<file path="config.mk">
export PLATFORM = asap7
export DESIGN_NAME = count_bcd_display_flat
export DESIGN_NICKNAME = d
export VERILOG_FILES = /design/src/rtl/display_pkg.sv /design/src/rtl/count_bcd_display_if.sv /design/src/rtl/count_bcd_display_seg7_decode.sv /design/src/rtl/count_bcd_display.sv /design/src/flat_wrapper.sv
export SDC_FILE = /design/constraint.sdc
export NUM_CORES = 1
export LEC_CHECK = 0
export ABC_AREA = 1
export ABC_CLOCK_PERIOD_IN_PS = 520
export BUFFER_PORTS_ARGS = -buffer_cell BUFx2_ASAP7_75t_R
export CORE_AREA = 1 1 10 19
export CORNER = WC
export DETAILED_ROUTE_END_ITERATION = 8
export DIE_AREA = 0 0 11 20
export GPL_TIMING_DRIVEN = 0
export HOLD_SLACK_MARGIN = 2.0
export SLEW_MARGIN = 10
export SYNTH_ARGS = -nofsm -noshare
export SYNTH_HDL_FRONTEND = slang
export SYNTH_SLANG_ARGS = --single-unit
</file>
<file path="constraint.sdc">
# times in ps, capacitances in fF
create_clock -name Clk -period 520 [get_ports Clk]
set_input_delay 104 -clock Clk [delete_from_list [all_inputs] [get_ports Clk]]
set_output_delay 104 -clock Clk [all_outputs]
set_load 1 [all_outputs]
</file>
<file path="src/rtl/display_pkg.sv">
// rtl/display_pkg.sv - shared seven-segment encodings, FSM states and BCD helper
package display_pkg;

  typedef enum logic [1:0] {
    S_IDLE  = 2'd0,
    S_SHIFT = 2'd1,
    S_DONE  = 2'd2
  } state_t;

  // Active-low segment patterns, bit order {g,f,e,d,c,b,a}
  localparam logic [6:0] SEG_BLANK = 7'h7F;
  localparam logic [6:0] SEG_0     = 7'b1000000;
  localparam logic [6:0] SEG_1     = 7'b1111001;
  localparam logic [6:0] SEG_2     = 7'b0100100;
  localparam logic [6:0] SEG_3     = 7'b0110000;
  localparam logic [6:0] SEG_4     = 7'b0011001;
  localparam logic [6:0] SEG_5     = 7'b0010010;
  localparam logic [6:0] SEG_6     = 7'b0000010;
  localparam logic [6:0] SEG_7     = 7'b1111000;
  localparam logic [6:0] SEG_8     = 7'b0000000;
  localparam logic [6:0] SEG_9     = 7'b0010000;

  // Double-dabble correction: a digit of 5 or more would overflow past 9 on the next shift
  function automatic logic [3:0] add3(input logic [3:0] d);
    return (d >= 4'd5) ? (d + 4'd3) : d;
  endfunction

endpackage

</file>
<file path="src/rtl/count_bcd_display_if.sv">
// rtl/count_bcd_display_if.sv - conversion request and display result bundle
interface count_bcd_display_if #(
  parameter int WIDTH  = 16,
  parameter int DIGITS = 5
);
  logic [WIDTH-1:0]    Bin;
  logic                Load;
  logic                Busy;
  logic                Done;
  logic [4*DIGITS-1:0] BCD;
  logic [6:0]          HEX0;
  logic [6:0]          HEX1;
  logic [6:0]          HEX2;
  logic [6:0]          HEX3;
  logic [6:0]          HEX4;

  modport master (
    output Bin, Load,
    input  Busy, Done, BCD, HEX0, HEX1, HEX2, HEX3, HEX4
  );

  modport slave (
    input  Bin, Load,
    output Busy, Done, BCD, HEX0, HEX1, HEX2, HEX3, HEX4
  );
endinterface

</file>
<file path="src/rtl/count_bcd_display_seg7_decode.sv">
// rtl/count_bcd_display_seg7_decode.sv - one BCD digit to active-low seven-segment pattern
module seg7_decode
  import display_pkg::*;
(
  input  logic [3:0] i_digit,
  input  logic       i_blank,
  output logic [6:0] o_seg
);

  // Standard digit patterns; codes 10-15 and forced blanking light nothing
  always_comb begin
    o_seg = SEG_BLANK;
    if (!i_blank) begin
      case (i_digit)
        4'd0:    o_seg = SEG_0;
        4'd1:    o_seg = SEG_1;
        4'd2:    o_seg = SEG_2;
        4'd3:    o_seg = SEG_3;
        4'd4:    o_seg = SEG_4;
        4'd5:    o_seg = SEG_5;
        4'd6:    o_seg = SEG_6;
        4'd7:    o_seg = SEG_7;
        4'd8:    o_seg = SEG_8;
        4'd9:    o_seg = SEG_9;
        default: o_seg = SEG_BLANK;
      endcase
    end
  end

endmodule

</file>
<file path="src/rtl/count_bcd_display.sv">
// rtl/count_bcd_display.sv - serial binary-to-BCD converter driving five HEX displays
module count_bcd_display
  import display_pkg::*;
#(
  parameter int WIDTH    = 16,
  parameter int DIGITS   = 5,
  parameter bit BLANK_LZ = 1'b1
) (
  input  logic                Clk,
  input  logic                Clr,
  count_bcd_display_if.slave  bus
);

  localparam int CNT_W = $clog2(WIDTH + 1);
  localparam int BCD_W = 4 * DIGITS;

  state_t                   r_state;
  state_t                   w_next_state;
  logic                     w_load;
  logic                     w_shift;
  logic                     w_finish;
  logic [WIDTH-1:0]         r_shreg;
  logic [BCD_W-1:0]         r_work;
  logic [BCD_W-1:0]         w_work_adj;
  logic [BCD_W-1:0]         r_bcd;
  logic [CNT_W-1:0]         r_cnt;
  logic                     r_done;
  logic                     w_zero_run;
  logic [DIGITS-1:0]        w_blank;
  logic [DIGITS-1:0][6:0]   w_seg;
  logic [4:0][6:0]          w_hex;

  // FSM state register
  always_ff @(posedge Clk or negedge Clr) begin
    if (!Clr) begin
      r_state <= S_IDLE;
    end else begin
      r_state <= w_next_state;
    end
  end

  // FSM next state and datapath strobes; Load only matters in IDLE
  always_comb begin
    w_next_state = r_state;
    w_load       = 1'b0;
    w_shift      = 1'b0;
    w_finish     = 1'b0;
    case (r_state)
      S_IDLE: begin
        if (bus.Load) begin
          w_load       = 1'b1;
          w_next_state = S_SHIFT;
        end
      end
      S_SHIFT: begin
        w_shift = 1'b1;
        if (r_cnt == CNT_W'(1)) begin
          w_next_state = S_DONE;
        end
      end
      S_DONE: begin
        w_finish     = 1'b1;
        w_next_state = S_IDLE;
      end
      default: begin
        w_next_state = S_IDLE;
      end
    endcase
  end

  // Add-3 correction of every work digit ahead of the shift
  always_comb begin
    w_work_adj = '0;
    for (int i = 0; i < DIGITS; i++) begin
      w_work_adj[4*i +: 4] = add3(r_work[4*i +: 4]);
    end
  end

  // Shift engine and result register; the display only moves when a conversion completes
  always_ff @(posedge Clk or negedge Clr) begin
    if (!Clr) begin
      r_shreg <= '0;
      r_work  <= '0;
      r_cnt   <= '0;
      r_bcd   <= '0;
      r_done  <= 1'b0;
    end else begin
      r_done <= 1'b0;
      if (w_load) begin
        r_shreg <= bus.Bin;
        r_work  <= '0;
        r_cnt   <= CNT_W'(WIDTH);
      end else if (w_shift) begin
        // The top work bit is always zero after correction because 10**DIGITS > 2**WIDTH
        {r_work, r_shreg} <= {w_work_adj[BCD_W-2:0], r_shreg, 1'b0};
        r_cnt             <= r_cnt - 1'b1;
      end
      if (w_finish) begin
        r_bcd  <= r_work;
        r_done <= 1'b1;
      end
    end
  end

  // Leading-zero blanking: a digit blanks when it and everything above it are zero
  always_comb begin
    w_blank    = '0;
    w_zero_run = 1'b1;
    for (int i = DIGITS - 1; i >= 0; i--) begin
      w_zero_run = w_zero_run & (r_bcd[4*i +: 4] == 4'd0);
      if (BLANK_LZ && (i != 0)) begin
        w_blank[i] = w_zero_run;
      end
    end
  end

  for (genvar g = 0; g < DIGITS; g++) begin : g_dec
    seg7_decode u_seg7_decode (
      .i_digit (r_bcd[4*g +: 4]),
      .i_blank (w_blank[g]),
      .o_seg   (w_seg[g])
    );
  end

  // Map decoded digits onto the five physical displays; missing digits stay dark
  for (genvar h = 0; h < 5; h++) begin : g_hex
    if (h < DIGITS) begin : g_used
      assign w_hex[h] = w_seg[h];
    end else begin : g_dark
      assign w_hex[h] = SEG_BLANK;
    end
  end

  assign bus.Busy = (r_state == S_SHIFT);
  assign bus.Done = r_done;
  assign bus.BCD  = r_bcd;
  assign bus.HEX0 = w_hex[0];
  assign bus.HEX1 = w_hex[1];
  assign bus.HEX2 = w_hex[2];
  assign bus.HEX3 = w_hex[3];
  assign bus.HEX4 = w_hex[4];

endmodule

</file>
<file path="src/flat_wrapper.sv">
// flat-port wrapper written by rule: the top's interface ports become plain ports
module count_bcd_display_flat import display_pkg::*;
#(
  parameter int WIDTH    = 16,
  parameter int DIGITS   = 5,
  parameter bit BLANK_LZ = 1'b1
)
  (Clk, Clr, bus_Bin, bus_Load, bus_Busy, bus_Done, bus_BCD, bus_HEX0, bus_HEX1, bus_HEX2, bus_HEX3, bus_HEX4);
  count_bcd_display_if #(.WIDTH(WIDTH), .DIGITS(DIGITS)) bus_i ();
  input  logic Clk;
  input  logic Clr;
  input wire logic [$bits(bus_i.Bin)-1:0] bus_Bin;
  input wire logic [$bits(bus_i.Load)-1:0] bus_Load;
  output wire logic [$bits(bus_i.Busy)-1:0] bus_Busy;
  output wire logic [$bits(bus_i.Done)-1:0] bus_Done;
  output wire logic [$bits(bus_i.BCD)-1:0] bus_BCD;
  output wire logic [$bits(bus_i.HEX0)-1:0] bus_HEX0;
  output wire logic [$bits(bus_i.HEX1)-1:0] bus_HEX1;
  output wire logic [$bits(bus_i.HEX2)-1:0] bus_HEX2;
  output wire logic [$bits(bus_i.HEX3)-1:0] bus_HEX3;
  output wire logic [$bits(bus_i.HEX4)-1:0] bus_HEX4;
  assign bus_i.Bin = bus_Bin;
  assign bus_i.Load = bus_Load;
  assign bus_Busy = bus_i.Busy;
  assign bus_Done = bus_i.Done;
  assign bus_BCD = bus_i.BCD;
  assign bus_HEX0 = bus_i.HEX0;
  assign bus_HEX1 = bus_i.HEX1;
  assign bus_HEX2 = bus_i.HEX2;
  assign bus_HEX3 = bus_i.HEX3;
  assign bus_HEX4 = bus_i.HEX4;
  count_bcd_display #(.WIDTH(WIDTH), .DIGITS(DIGITS), .BLANK_LZ(BLANK_LZ)) u_core (.Clk(Clk), .Clr(Clr), .bus(bus_i));
endmodule
</file>
## Word-level counts from Yosys, hierarchy flattened

Memory sizes are Yosys's and may differ from the RTL's.
Cells that the tools add are included.
W data, S select, Z words.

- Flip-flop bits (word level): 64
- ROM bits: 560
- Output and inout port bits: 57
- Logic and storage cells: 60
- Memories kept: 5

Memory list:

| memory | words | bits a word | read ports | clocked after Yosys merged registers in | wr ports | RTL line | RTL |
|---|---|---|---|---|---|---|---|
| (no name shown) | 16 | 7 | 1 | 0 | 0 | count_bcd_display_seg7_decode.sv:14 | `case (i_digit)` |
| (no name shown) | 16 | 7 | 1 | 0 | 0 | count_bcd_display_seg7_decode.sv:14 |  |
| (no name shown) | 16 | 7 | 1 | 0 | 0 | count_bcd_display_seg7_decode.sv:14 |  |
| (no name shown) | 16 | 7 | 1 | 0 | 0 | count_bcd_display_seg7_decode.sv:14 |  |
| (no name shown) | 16 | 7 | 1 | 0 | 0 | count_bcd_display_seg7_decode.sv:14 |  |

- Add/subtract/negate cells: 6
- Magnitude comparators: 5
- Equality and inequality tests: 5
- Multiplexer cells: 23
- Bitwise logic cells: 3
- Reduce and logical (&&, ||, !) cells: 7

Operators with widths:

| operator | number |
|---|---|
| $mux W20 | 2 |
| $mux W16 | 2 |
| $mux W7 | 4 |
| $ge A4 B3 Y1 const B | 5 |
| $add A4 B2 Y4 const B | 4 |
| $logic_not A4 Y1 | 4 |
| $mux W4 | 4 |
| $mux W5 | 2 |
| $eq A5 B1 Y1 const B | 1 |
| $mux W1 | 5 |
| $sub A5 B1 Y5 const B | 1 |
| $mux W2 | 2 |
| $pmux W2 S2 | 1 |
| $add A3 B2 Y3 const B | 1 |
| $and A1 B1 Y1 | 3 |
| $mux W3 | 1 |
| $eq A2 B1 Y1 const B | 1 |
| $eq A2 B2 Y1 const B | 1 |
| $logic_not A2 Y1 | 1 |
| $ne A2 B1 Y1 const B | 1 |
| $ne A2 B2 Y1 const B | 1 |
| $reduce_and A2 Y1 | 1 |
| $reduce_bool A2 Y1 | 1 |

## Longest topological paths before layout

Gate-level depths: netlist of the first run.

- Depth in word-level cells: 5
- Mapped depth: 7
- Gate-level depth less buffers: 5

## By module

A second synthesis of the first run with hierarchy kept.

- Cells, all modules: 467
- Area total of the unflattened synthesis: 60.901 µm²

Modules (own cells, without submodules):

| module | times used | cells each | area each (µm²) | seq. area each (µm²) |
|---|---|---|---|---|
| count_bcd_display | 1 | 351 | 49.543 | 24.261 |
| seg7_decode (u_core.g_dec[1].u_seg7_decode ...) | 4 | 23 | 2.260 | 0.000 |
| seg7_decode (u_core.g_dec[0].u_seg7_decode) | 1 | 24 | 2.318 | 0.000 |

## Least setup slack after synthesis of the first run

Ideal clock, no wire load.

- Kind: flip-flop to output port
- Start point: register u_core.r_bcd[17] (netlist: u_core.bus.BCD[17])
- End point: output bus_HEX1[0]
- Data arrival time: 295.8 ps
- Required time: 416.0 ps
- Path slack: 120.2 ps
- Cell stages (with the launch flop): 6
- Path buffers: 1
- Path through: DFFASRHQNx1 NAND2x1 NOR2x2 NAND3x2 BUFx12f OAI21x1

- Word-level cells in the longest chain between the ends: 5

RTL lines:

| element | RTL line | RTL |
|---|---|---|
| from (decl) | count_bcd_display.sv:25 | `logic [BCD_W-1:0] r_bcd;` |
| from (signal assigned) | count_bcd_display.sv:99 | `r_bcd <= r_work;` |
| $logic_not A4 Y1 | count_bcd_display.sv:110 | `w_zero_run = w_zero_run & (r_bcd[4*i +: 4] == 4'd0);` |
| $and A1 B1 Y1 (3 in a row) | count_bcd_display.sv:110 |  |
| $mux W7 | count_bcd_display_seg7_decode.sv:13 | `if (!i_blank) begin` |
| to (decl) | flat_wrapper.sv:18 | `output wire logic [$bits(bus_i.HEX1)-1:0] bus_HEX1;` |

Every way passes these cells.

## Worst setup path after layout of the first run

- Start point: register u_core.r_bcd[18] (netlist: u_core.bus.BCD[18])
- End point: output bus_HEX1[3]

The elaborated chain is that of the path after synthesis.

==> results of run 1 <==
[final timing paths]
check,start,endpoint,cells past startpoint
hold reg to reg,u_core.r_shreg[9]$_DFFE_PN0P_,u_core.r_shreg[9]$_DFFE_PN0P_,1
setup / recovery,u_core.bus.BCD[18]$_DFFE_PN0P_,bus_HEX1[3],6
max in group asynchronous,Clr,u_core.bus.BCD[14]$_DFFE_PN0P_,3
min in group Clk,bus_Bin[15],u_core.r_shreg[15]$_DFFE_PN0P_,3
setup reg to reg,u_core.r_state[1]$_DFFE_PN0P_,u_core.r_shreg[8]$_DFFE_PN0P_,5
hold / removal,Clr,u_core.r_cnt[4]$_DFFE_PN0P_,1
[worst register-to-register path: stages, from the launching register on]
cell and delay [ps]:
DFFASRHQNx1 125, AND3x1 52, BUFx3 47, BUFx6f 50, AOI22x1 23, OAI21x1 15
[per-layer routing]
| metal | GRT usage | vias to the layer above | wire (um) |
|---|---|---|---|
| M5 | 0.0239 | 0 | 37 |
| M4 | 0.0198 | 37 | 73 |
| M2 | 0.114 | 2318 | 356 |
| M3 | 0.156 | 160 | 668 |
| M1 | - | 1741 | - |
| M6 | 0 | 0 | 0 |
| M7 | 0 | - | 0 |
[final cells by class]
cell class / instances / area (um^2)
plain buffers: 23 / 3.16
clock buffers: 15 / 1.75
clock inverters: 1 / 0.0729
fillers: 866 / 80.7
inverters: 77 / 3.73
multi-input cells: 288 / 31.3
flip-flops and latches: 64 / 24.3
well taps: 132 / 3.85
tie cells: 64 / 2.80
repair buffers: 99 / 8.08
[per-stage QoR]
| step | instance area, um^2 | util | hold WS, ps |
|---|---|---|---|
| 2_1_floorplan | 64.9 | - | 75.8 |
| 3_3_place_gp | 74.2 | 0.465 | 81.8 |
| 3_5_place_dp | 74.8 | 0.468 | 82.7 |
| 4_1_cts | 77.6 | 0.486 | 11.8 |
| 5_1_grt | 79.0 | 0.495 | 8.59 |
| 6_report | 79.0 | 0.495 | 13.2 |
[where the power goes]
| group | total, mW | switching (mW) | internal [mW] |
|---|---|---|---|
| combinational | 0.512 | 0.265 | 0.246 |
| sequential | 0.210 | 0.0390 | 0.171 |
| clock | 0.0870 | 0.0389 | 0.0481 |
[flip-flops by register name, indices dropped and copies added (netlist names)]
name             cells
u_core.bus.BCD      20
u_core.r_shreg      16
u_core.r_state       2
u_core.r_cnt         5
u_core.r_work       20
u_core.bus.Done      1
[repair_timing]
item / 4_1_cts / 5_1_grt
pin swaps: 2 / 6
hold endpoints to repair: 0 / 0
setup buffers: 12 / 9
endpoints found under the setup margin: 18 / 19
gates resized for setup: 1 / 22
gates cloned: 0 / 1
[cells in the final DEF, fill, tap and decap left out]
cell type and count:
NOR3x1 1, NAND2x2 7, XOR2x2 3, AOI22x1 15, AND2x2 15, BUFx3 25, TIEHIx1 64, BUFx16f 1
BUFx4 9, INVx3 4, OAI22x1 7, OR3x1 4, BUFx2 84, OAI21x1 55, INVx8 1, AND2x4 1
INVx1 61, NAND3x2 2, BUFx10 3, BUFx6f 7, NAND3x1 9, INVx2 12, OR4x1 1, NAND2x1 44
OR2x2 6, NOR2x2 4, BUFx4f 2, AO22x2 2, BUFx12f 6, AOI21x1 18, AND3x1 7, OA211x2 2
XNOR2x2 5, DFFASRHQNx1 64, NOR2x1 30, OA21x2 7, AO21x1 43
[cells by family after synthesis]
group / share of synthesized area
AOI/OAI and AO/OA: 0.269
and+or+nand+nor: 0.209
DFF: 0.390
other: 0.000704
buffers and inverters: 0.111
xor gates and xnor gates: 0.0206
==> impl_metrics.py, run 1 <==
metrics = {
    "route": {
        "vias": 4256,
        "finalWirelength_um": 1140,
        "remaining_drc_errors": 0,
        "first_pass_iters": 3,
        "ant_nets": 0,
        "vias_per_cell": 5.58,
        "drt_iter0_drc": 48,
        "wl_per_cell_um": 1.49,
    },
    "power_and_ir_drop": {
        "power_density_nw_per_um2": 10200,
        "peakVddDrop_mv": 2.27,
        "total_leakage_power_nw": 896,
        "finalPower_uw": 809,
    },
    "die": {
        "io_pins": 76,
        "die_w_um": 11,
        "die_area_um2": 220,
        "row_count": 66,
        "core_um2": 160,
        "initial_utilization": 0.389,
        "die_y_um": 20,
    },
    "yosys": {
        "yosysTopAreaCellShare": 0.390,
        "avgSynthCellArea_um2": 0.137,
        "synthFlopType": "DFFASRHQNx1",
        "synthCells": 453,
        "synthArstFlopShare": 1.00,
        "ys_ff_latch": 64,
        "synth_area_um2": 62.2,
        "yosys_warnings": 1,
        "synth_commonest_cells": "DFFASRHQNx1 (64), INVx1 (61), OAI21x1 (55)",
        "ys_top_cells_by_area": "DFFASRHQNx1 (39%), OAI21x1 (10%), NAND2x1 (6.5%)",
        "ys_types": 33,
        "netlist.top_cell.by_area": "DFFASRHQNx1",
        "yosysMostFrequentCell": "DFFASRHQNx1",
        "ys_seq_area_frac": 0.390,
    },
    "grt": {
        "grt_pass1_wl_um": 1920,
        "grt_max_degree": 26,
        "grt_use_total": 0.0656,
        "first_global_vias": 4266,
        "gr-total-overflow": 0,
    },
    "cts": {
        "insertion_delay_ps": 90,
        "clk_pin_slew_worst_paths_ps": 31,
        "cts.sinks": 64,
        "clockBufferDepth": 2,
        "cts-root-buf": "BUFx4",
        "cts_hold_buf": 0,
        "cts_tree": "built",
        "cts_htree_levels": 3,
        "cts_made_buffers": 9,
    },
    "worst_setup_path": {
        "crit_arrival_ps": 403,
        "crit_path_start_kind": "flip-flop",
        "cp-end-kind": "output pin",
        "slowest_stage": "DFFASRHQNx1",
        "worst-r2r-setup-slack_ps": 176,
        "slowest_delay_ps": 111,
        "required_ps": 416,
        "crit_path_cell_trace": "NAND2x2, NOR2x2, NAND3x2, BUFx6f, OAI21x1, BUFx3",
        "worstSetupPathType": "reg -> out",
        "critPathBufInv": 2,
        "crit_family": "simple AND/OR/NAND/NOR gates",
        "critPathMaxFanout": 5,
    },
    "placement": {
        "dp.cells": 725,
        "io_buffers": 75,
        "dpl_worst_slack_ps": 67.5,
        "routabilityCongestion": 0.511,
        "hpwlAfterDp_um": 915,
    },
    "sta": {
        "tns_ps": 0,
        "min_period_ps": 507,
        "postLayoutSetupSlackWorst_ps": 13.1,
        "finalCritPeriodShare": 0.975,
        "finalSetupViolCount": 0,
        "rsz0062_at_grt": "true",
        "slew_viol_final": 0,
        "max_freq_mhz": 1970,
        "hold_viol": 0,
        "slew-limit-headroom": 0.674,
        "worst_pin_slew_ps": 104,
        "finClkSkew_ps": 6.34,
    },
    "layout": {
        "synthToLayoutAreaGrowth_pct": 27.1,
        "drive_gt1_frac": 0.330,
        "n_antenna_cell": 0,
        "final-instance-count-excl-fill": 763,
        "nets": 645,
    },
    "run_status": {
        "status": "completed",
    },
    "worst_hold_path": {
        "holdCritPathClass": "in -> async",
    },
    "flow_run": {
        "drv_cap": 0,
    },
}
Note: power is estimated with default switching activity, not from simulation.
==> inputs of run 2 (changes only) <==
==> constraint.sdc (replaced) <==
# times in ps, capacitances in fF
create_clock -name Clk -period 520 [get_ports Clk]
set_input_delay 104 -clock Clk [delete_from_list [all_inputs] [get_ports Clk]]
set_output_delay 104 -clock Clk [all_outputs]
set_load 0.5 [all_outputs]
==> run 2 against run 1 <==
  * Clock skew is 0.067 ps higher
  * Global-route usage is essentially flat
  * Clock power hardly changed
  * Flip-flop and latch count unchanged
  * Cell count fell by 0.13%
  * Clock-buffer cell count is the same
  * Utilization decreased by 0.14 points
  * Largest power group unchanged
  * Combinational power decreased by 3%
  * Critical path type unchanged
  * Setup slack better by 1.1 ps
  * Die area is the same
  * Wire length decreased by 0.18%
==> impl_metrics.py, run 2 (same netlist as run 1, synthesis figures left out) <==
metrics = {
    "route": {
        "wl_m2_um": 356,
        "finalWirelength_um": 1130,
        "m4WireLength_um": 72,
        "vias": 4244,
        "ant_nets": 0,
        "vias_per_cell": 5.57,
        "dr_wl_m3_um": 667,
        "wl_per_cell_um": 1.49,
        "drt_iter0_drc": 53,
        "first_pass_iters": 3,
        "remaining_drc_errors": 0,
    },
    "grt": {
        "grt_pass1_wl_um": 1920,
        "gr-total-overflow": 0,
        "grt_use_total": 0.0656,
        "first_global_vias": 4266,
        "grt_max_degree": 26,
    },
    "die": {
        "die_y_um": 20,
        "initial_utilization": 0.389,
        "die_area_um2": 220,
        "die_w_um": 11,
        "io_pins": 76,
        "row_count": 66,
        "core_um2": 160,
    },
    "layout": {
        "final_cell_mix": "BUFx2 (89), DFFASRHQNx1 (64), TIEHIx1 (64), INVx1 (61), OAI21x1 (55)",
        "drive_gt1_frac": 0.329,
        "nets": 644,
        "n_antenna_cell": 0,
        "utilization": 0.493,
        "final_common_cell": "BUFx2",
        "synthToLayoutAreaGrowth_pct": 26.8,
    },
    "placement": {
        "io_buffers": 75,
        "hpwlAfterDp_um": 915,
        "routabilityCongestion": 0.511,
    },
    "worst_setup_path": {
        "crit_path_cell_trace": "BUFx6f, NAND2x1, NOR2x2, NAND3x2, BUFx6f, OAI21x1, BUFx3",
        "required_ps": 416,
        "crit_arrival_ps": 402,
        "slowest_delay_ps": 95,
        "critPathMaxFanout": 5,
        "slowest_stage": "DFFASRHQNx1",
        "crit_top_cell": "BUFx6f",
        "worst-r2r-setup-slack_ps": 176,
        "worstSetupPathType": "reg -> out",
        "r2r-start": "u_core.r_state[1]$_DFFE_PN0P_",
        "rr_worst_depth": 5,
        "rr_endpoint": "u_core.r_shreg[8]$_DFFE_PN0P_",
        "crit_path_start_kind": "flip-flop",
        "cp-end-kind": "output pin",
    },
    "sta": {
        "min_period_ps": 506,
        "max_freq_mhz": 1980,
        "rsz0062_at_grt": "true",
        "slew_viol_final": 0,
        "finClkSkew_ps": 6.41,
        "slew-limit-headroom": 0.675,
        "hold_viol": 0,
        "worst_pin_slew_ps": 104,
        "finalCritPeriodShare": 0.973,
        "finalSetupViolCount": 0,
    },
    "power_and_ir_drop": {
        "swShare": 0.418,
        "pwr-share-clk": 0.109,
        "total_leakage_power_nw": 887,
        "power_frac_comb": 0.626,
        "finalPower_uw": 795,
        "power_density_nw_per_um2": 10100,
        "p_int_uw": 462,
        "power_frac_seq": 0.264,
        "peakVddDrop_mv": 2.23,
        "switchingPower_uw": 332,
    },
    "flow_run": {
        "drv_cap": 0,
    },
    "cts": {
        "cts_tree": "built",
        "cts.sinks": 64,
        "cts_htree_levels": 3,
        "insertion_delay_ps": 90,
        "cts-root-buf": "BUFx4",
        "cts_made_buffers": 9,
        "clk_pin_slew_worst_paths_ps": 32,
        "cts_hold_buf": 0,
        "clockBufferDepth": 2,
    },
    "worst_hold_path": {
        "holdCritPathClass": "in -> async",
    },
    "run_status": {
        "status": "completed",
    },
}
[run 2: through the flow]
stage	hold slack [ps]	std cells	setup WS [ps]	setup TNS, ps	cell area, um^2
after floorplan	75.8	516	123	0	64.9
after global placement	81.8	723	74.6	0	74.2
after detailed placement	82.7	725	69.1	0	74.8
after CTS	11.8	753	1.24	0	77.6
after global routing	8.59	762	-7.14	-27.0	78.8
final	13.5	762	14.2	0	78.8
[run 2: power by group through the flow]
stage          Sequential [mW]  Clock (mW)  Combinational (mW)
6_report                 0.210      0.0870               0.498
5_1_grt                  0.214      0.0924               0.527
3_5_place_dp             0.218           0               0.480
3_3_place_gp             0.217           0               0.472
4_1_cts                  0.211      0.0891               0.492
2_1_floorplan            0.213           0               0.383
[run 2: what timing repair did]
action | CTS | global route
gates resized for setup | 0 | 16
setup endpoints to repair | 18 | 18
setup buffers | 12 | 8
endpoints found under the hold margin | 0 | 0
cloned | 0 | 1
pin swaps | 1 | 6
[run 2: final cells by class]
class	count	area (um^2)
Buffer	23	3.16
Clock buffer	15	1.75
Clock inverter	1	0.0729
Fill cell	873	80.9
Inverter	77	3.73
Multi-Input combinational cell	288	31.3
Sequential cell	64	24.3
Tap cell	132	3.85
Tie cell	64	2.80
Timing Repair Buffer	98	7.92
[run 2: worst max path at each step]
stage	from	end	slack [ps]	depth (start not counted)
2_1_floorplan	u_core.bus.BCD[17]$_DFFE_PN0P_	bus_HEX1[0]	123	5
3_3_place_gp	u_core.bus.BCD[17]$_DFFE_PN0P_	bus_HEX1[3]	75	6
3_5_place_dp	u_core.bus.BCD[17]$_DFFE_PN0P_	bus_HEX1[1]	69	6
4_1_cts	u_core.bus.BCD[13]$_DFFE_PN0P_	bus_HEX3[1]	1	6
5_1_grt	u_core.bus.BCD[15]$_DFFE_PN0P_	bus_HEX3[1]	-7	5
6_report	u_core.bus.BCD[10]$_DFFE_PN0P_	bus_HEX1[3]	14	7
[run 2: layer usage]
layer  global-route usage  share of wire  up-vias
M1                      -              -     1739
M2                  0.114           0.31     2304
M3                  0.156           0.59      164
M4                 0.0198          0.064       37
M5                 0.0239          0.033        0
M6                      0              0        0
M7                      0              0        -
[run 2: worst max-delay path: cells and delay by family (launching register included)]
family	cells	cell delay [ps]
simple gates	3	94
flops	1	95
compound gates	1	15
buf+inv	3	106
==> inputs of run 3 (changes only) <==
--- a/config.mk
+++ b/config.mk
@@ -14,6 +14,7 @@
 export DIE_AREA = 0 0 11 20
 export GPL_TIMING_DRIVEN = 0
 export HOLD_SLACK_MARGIN = 2.0
+export PLACE_DENSITY = 0.61
 export SLEW_MARGIN = 10
 export SYNTH_ARGS = -nofsm -noshare
 export SYNTH_HDL_FRONTEND = slang
==> run 3 against run 2 <==
  * Non-clock buffer count grew 4
  * Final area shrank 0.11%
  * Die area is the same
==> impl_metrics.py, run 3 (same netlist as run 1, synthesis figures left out) <==
metrics = {
    "cts": {
        "cts_hold_buf": 0,
        "cts_tree": "built",
        "clockBufferDepth": 2,
        "cts_made_buffers": 9,
        "cts-root-buf": "BUFx4",
        "clk_pin_slew_worst_paths_ps": 29,
        "insertion_delay_ps": 89,
        "cts_htree_levels": 3,
        "cts.sinks": 64,
    },
    "grt": {
        "gr-total-overflow": 0,
        "grt_max_degree": 26,
        "grt_pass1_wl_um": 1910,
        "grt_use_total": 0.0651,
        "first_global_vias": 4311,
    },
    "placement": {
        "hpwlAfterDp_um": 928,
        "io_buffers": 75,
        "routabilityCongestion": 0.507,
    },
    "route": {
        "finalWirelength_um": 1140,
        "dr_wl_m3_um": 676,
        "wl_per_cell_um": 1.49,
        "ant_nets": 0,
        "m4WireLength_um": 56,
        "vias_per_cell": 5.61,
        "vias": 4282,
        "drt_iter0_drc": 48,
        "remaining_drc_errors": 0,
        "wl_m2_um": 362,
        "first_pass_iters": 3,
    },
    "worst_setup_path": {
        "critPathMaxFanout": 5,
        "required_ps": 416,
        "crit_arrival_ps": 397,
        "crit_path_start_kind": "flip-flop",
        "worstSetupPathType": "reg -> out",
        "cp-end-kind": "output pin",
    },
    "die": {
        "die_y_um": 20,
        "core_um2": 160,
        "row_count": 66,
        "die_area_um2": 220,
        "die_w_um": 11,
        "io_pins": 76,
        "initial_utilization": 0.389,
    },
    "sta": {
        "slew-limit-headroom": 0.614,
        "max_freq_mhz": 2000,
        "finalCritPeriodShare": 0.964,
        "finalSetupViolCount": 0,
        "worst_pin_slew_ps": 123,
        "finClkSkew_ps": 5.79,
        "rsz0062_at_grt": "true",
        "hold_ws_ps": 23.1,
        "slew_viol_final": 0,
        "hold_viol": 0,
        "min_period_ps": 501,
        "tns_ps": 0,
    },
    "layout": {
        "seqCellArea_um2": 24.3,
        "nets": 648,
        "utilization": 0.493,
        "multi_input_area_um2": 31.2,
        "synthToLayoutAreaGrowth_pct": 26.6,
        "final_common_cell": "BUFx2",
        "drive_gt1_frac": 0.328,
        "final_cell_mix": "BUFx2 (93), DFFASRHQNx1 (64), TIEHIx1 (64), INVx1 (61), OAI21x1 (55)",
        "fill_cells": 883,
        "n_antenna_cell": 0,
    },
    "power_and_ir_drop": {
        "peakVddDrop_mv": 2.89,
        "total_leakage_power_nw": 881,
        "power_density_nw_per_um2": 10000,
    },
    "worst_hold_path": {
        "holdCritPathClass": "in -> async",
    },
    "flow_run": {
        "drv_cap": 0,
    },
    "run_status": {
        "status": "completed",
    },
}
## run 3: cell types whose count changed in the layout (fill, tap and decap cells not counted), sizes merged
cell | previous run | this run
BUF | 136 | 138
INV | 78 | 77
## run 3: cell type report
type,instances,area share
plain buffers,23,0.0402
tie cells,64,0.0356
repair buffers,102,0.103
inverters,77,0.0472
multi-input cells,288,0.396
clock buffers,13,0.0206
well taps,132,0.0489
flip-flops and latches,64,0.308
## run 3: critical path, cell delays in order, from the launching register on
cell and delay, ps:
DFFASRHQNx1 110, BUFx3 44, INVx2 19, OA21x2 41, OA21x2 37, INVx1 15, NAND2x1 15, BUFx2 29
## run 3: path summary, 6_finish.rpt
kind / from / to / slack, ps / depth (start not counted)
worst max register to register: u_core.r_state[1]$_DFFE_PN0P_ / u_core.r_shreg[14]$_DFFE_PN0P_ / 175 / 5
worst min register to register: u_core.r_shreg[2]$_DFFE_PN0P_ / u_core.r_shreg[2]$_DFFE_PN0P_ / 81 / 1
min in group Clk: bus_Bin[8] / u_core.r_shreg[8]$_DFFE_PN0P_ / 40 / 3
worst min-delay path: Clr / u_core.r_work[15]$_DFFE_PN0P_ / 23 / 1
worst max-delay path: u_core.bus.BCD[18]$_DFFE_PN0P_ / bus_HEX4[1] / 19 / 7
max in group asynchronous: Clr / u_core.bus.BCD[1]$_DFFE_PN0P_ / 356 / 3
## run 3: per-stage QoR
stage	worst slack [ps]	instance area, um^2	cells	power, mW
2_1_floorplan	123	64.9	516	0.596
3_3_place_gp	73.4	74.2	723	0.689
3_5_place_dp	70.4	74.8	725	0.698
4_1_cts	1.50	77.4	750	0.785
5_1_grt	-0.664	78.7	763	0.827
6_report	18.8	78.7	763	0.788
## run 3: timing repair
item,in CTS,in global routing
setup endpoints to repair,16,18
setup buffers,12,12
gates resized for setup,0,13
pin swaps,1,4
gates cloned,0,1
## run 3: layer usage
metal  GRT usage  share of wire
M2         0.110           0.32
M3         0.159           0.60
M4        0.0166          0.049
M5        0.0257          0.034
M6             0              0
M7             0              0
## run 3: power by group
group          switching (mW)  leakage (nW)  internal, mW
clock                  0.0362          28.1        0.0444
sequential             0.0387           144         0.171
combinational           0.254           709         0.243
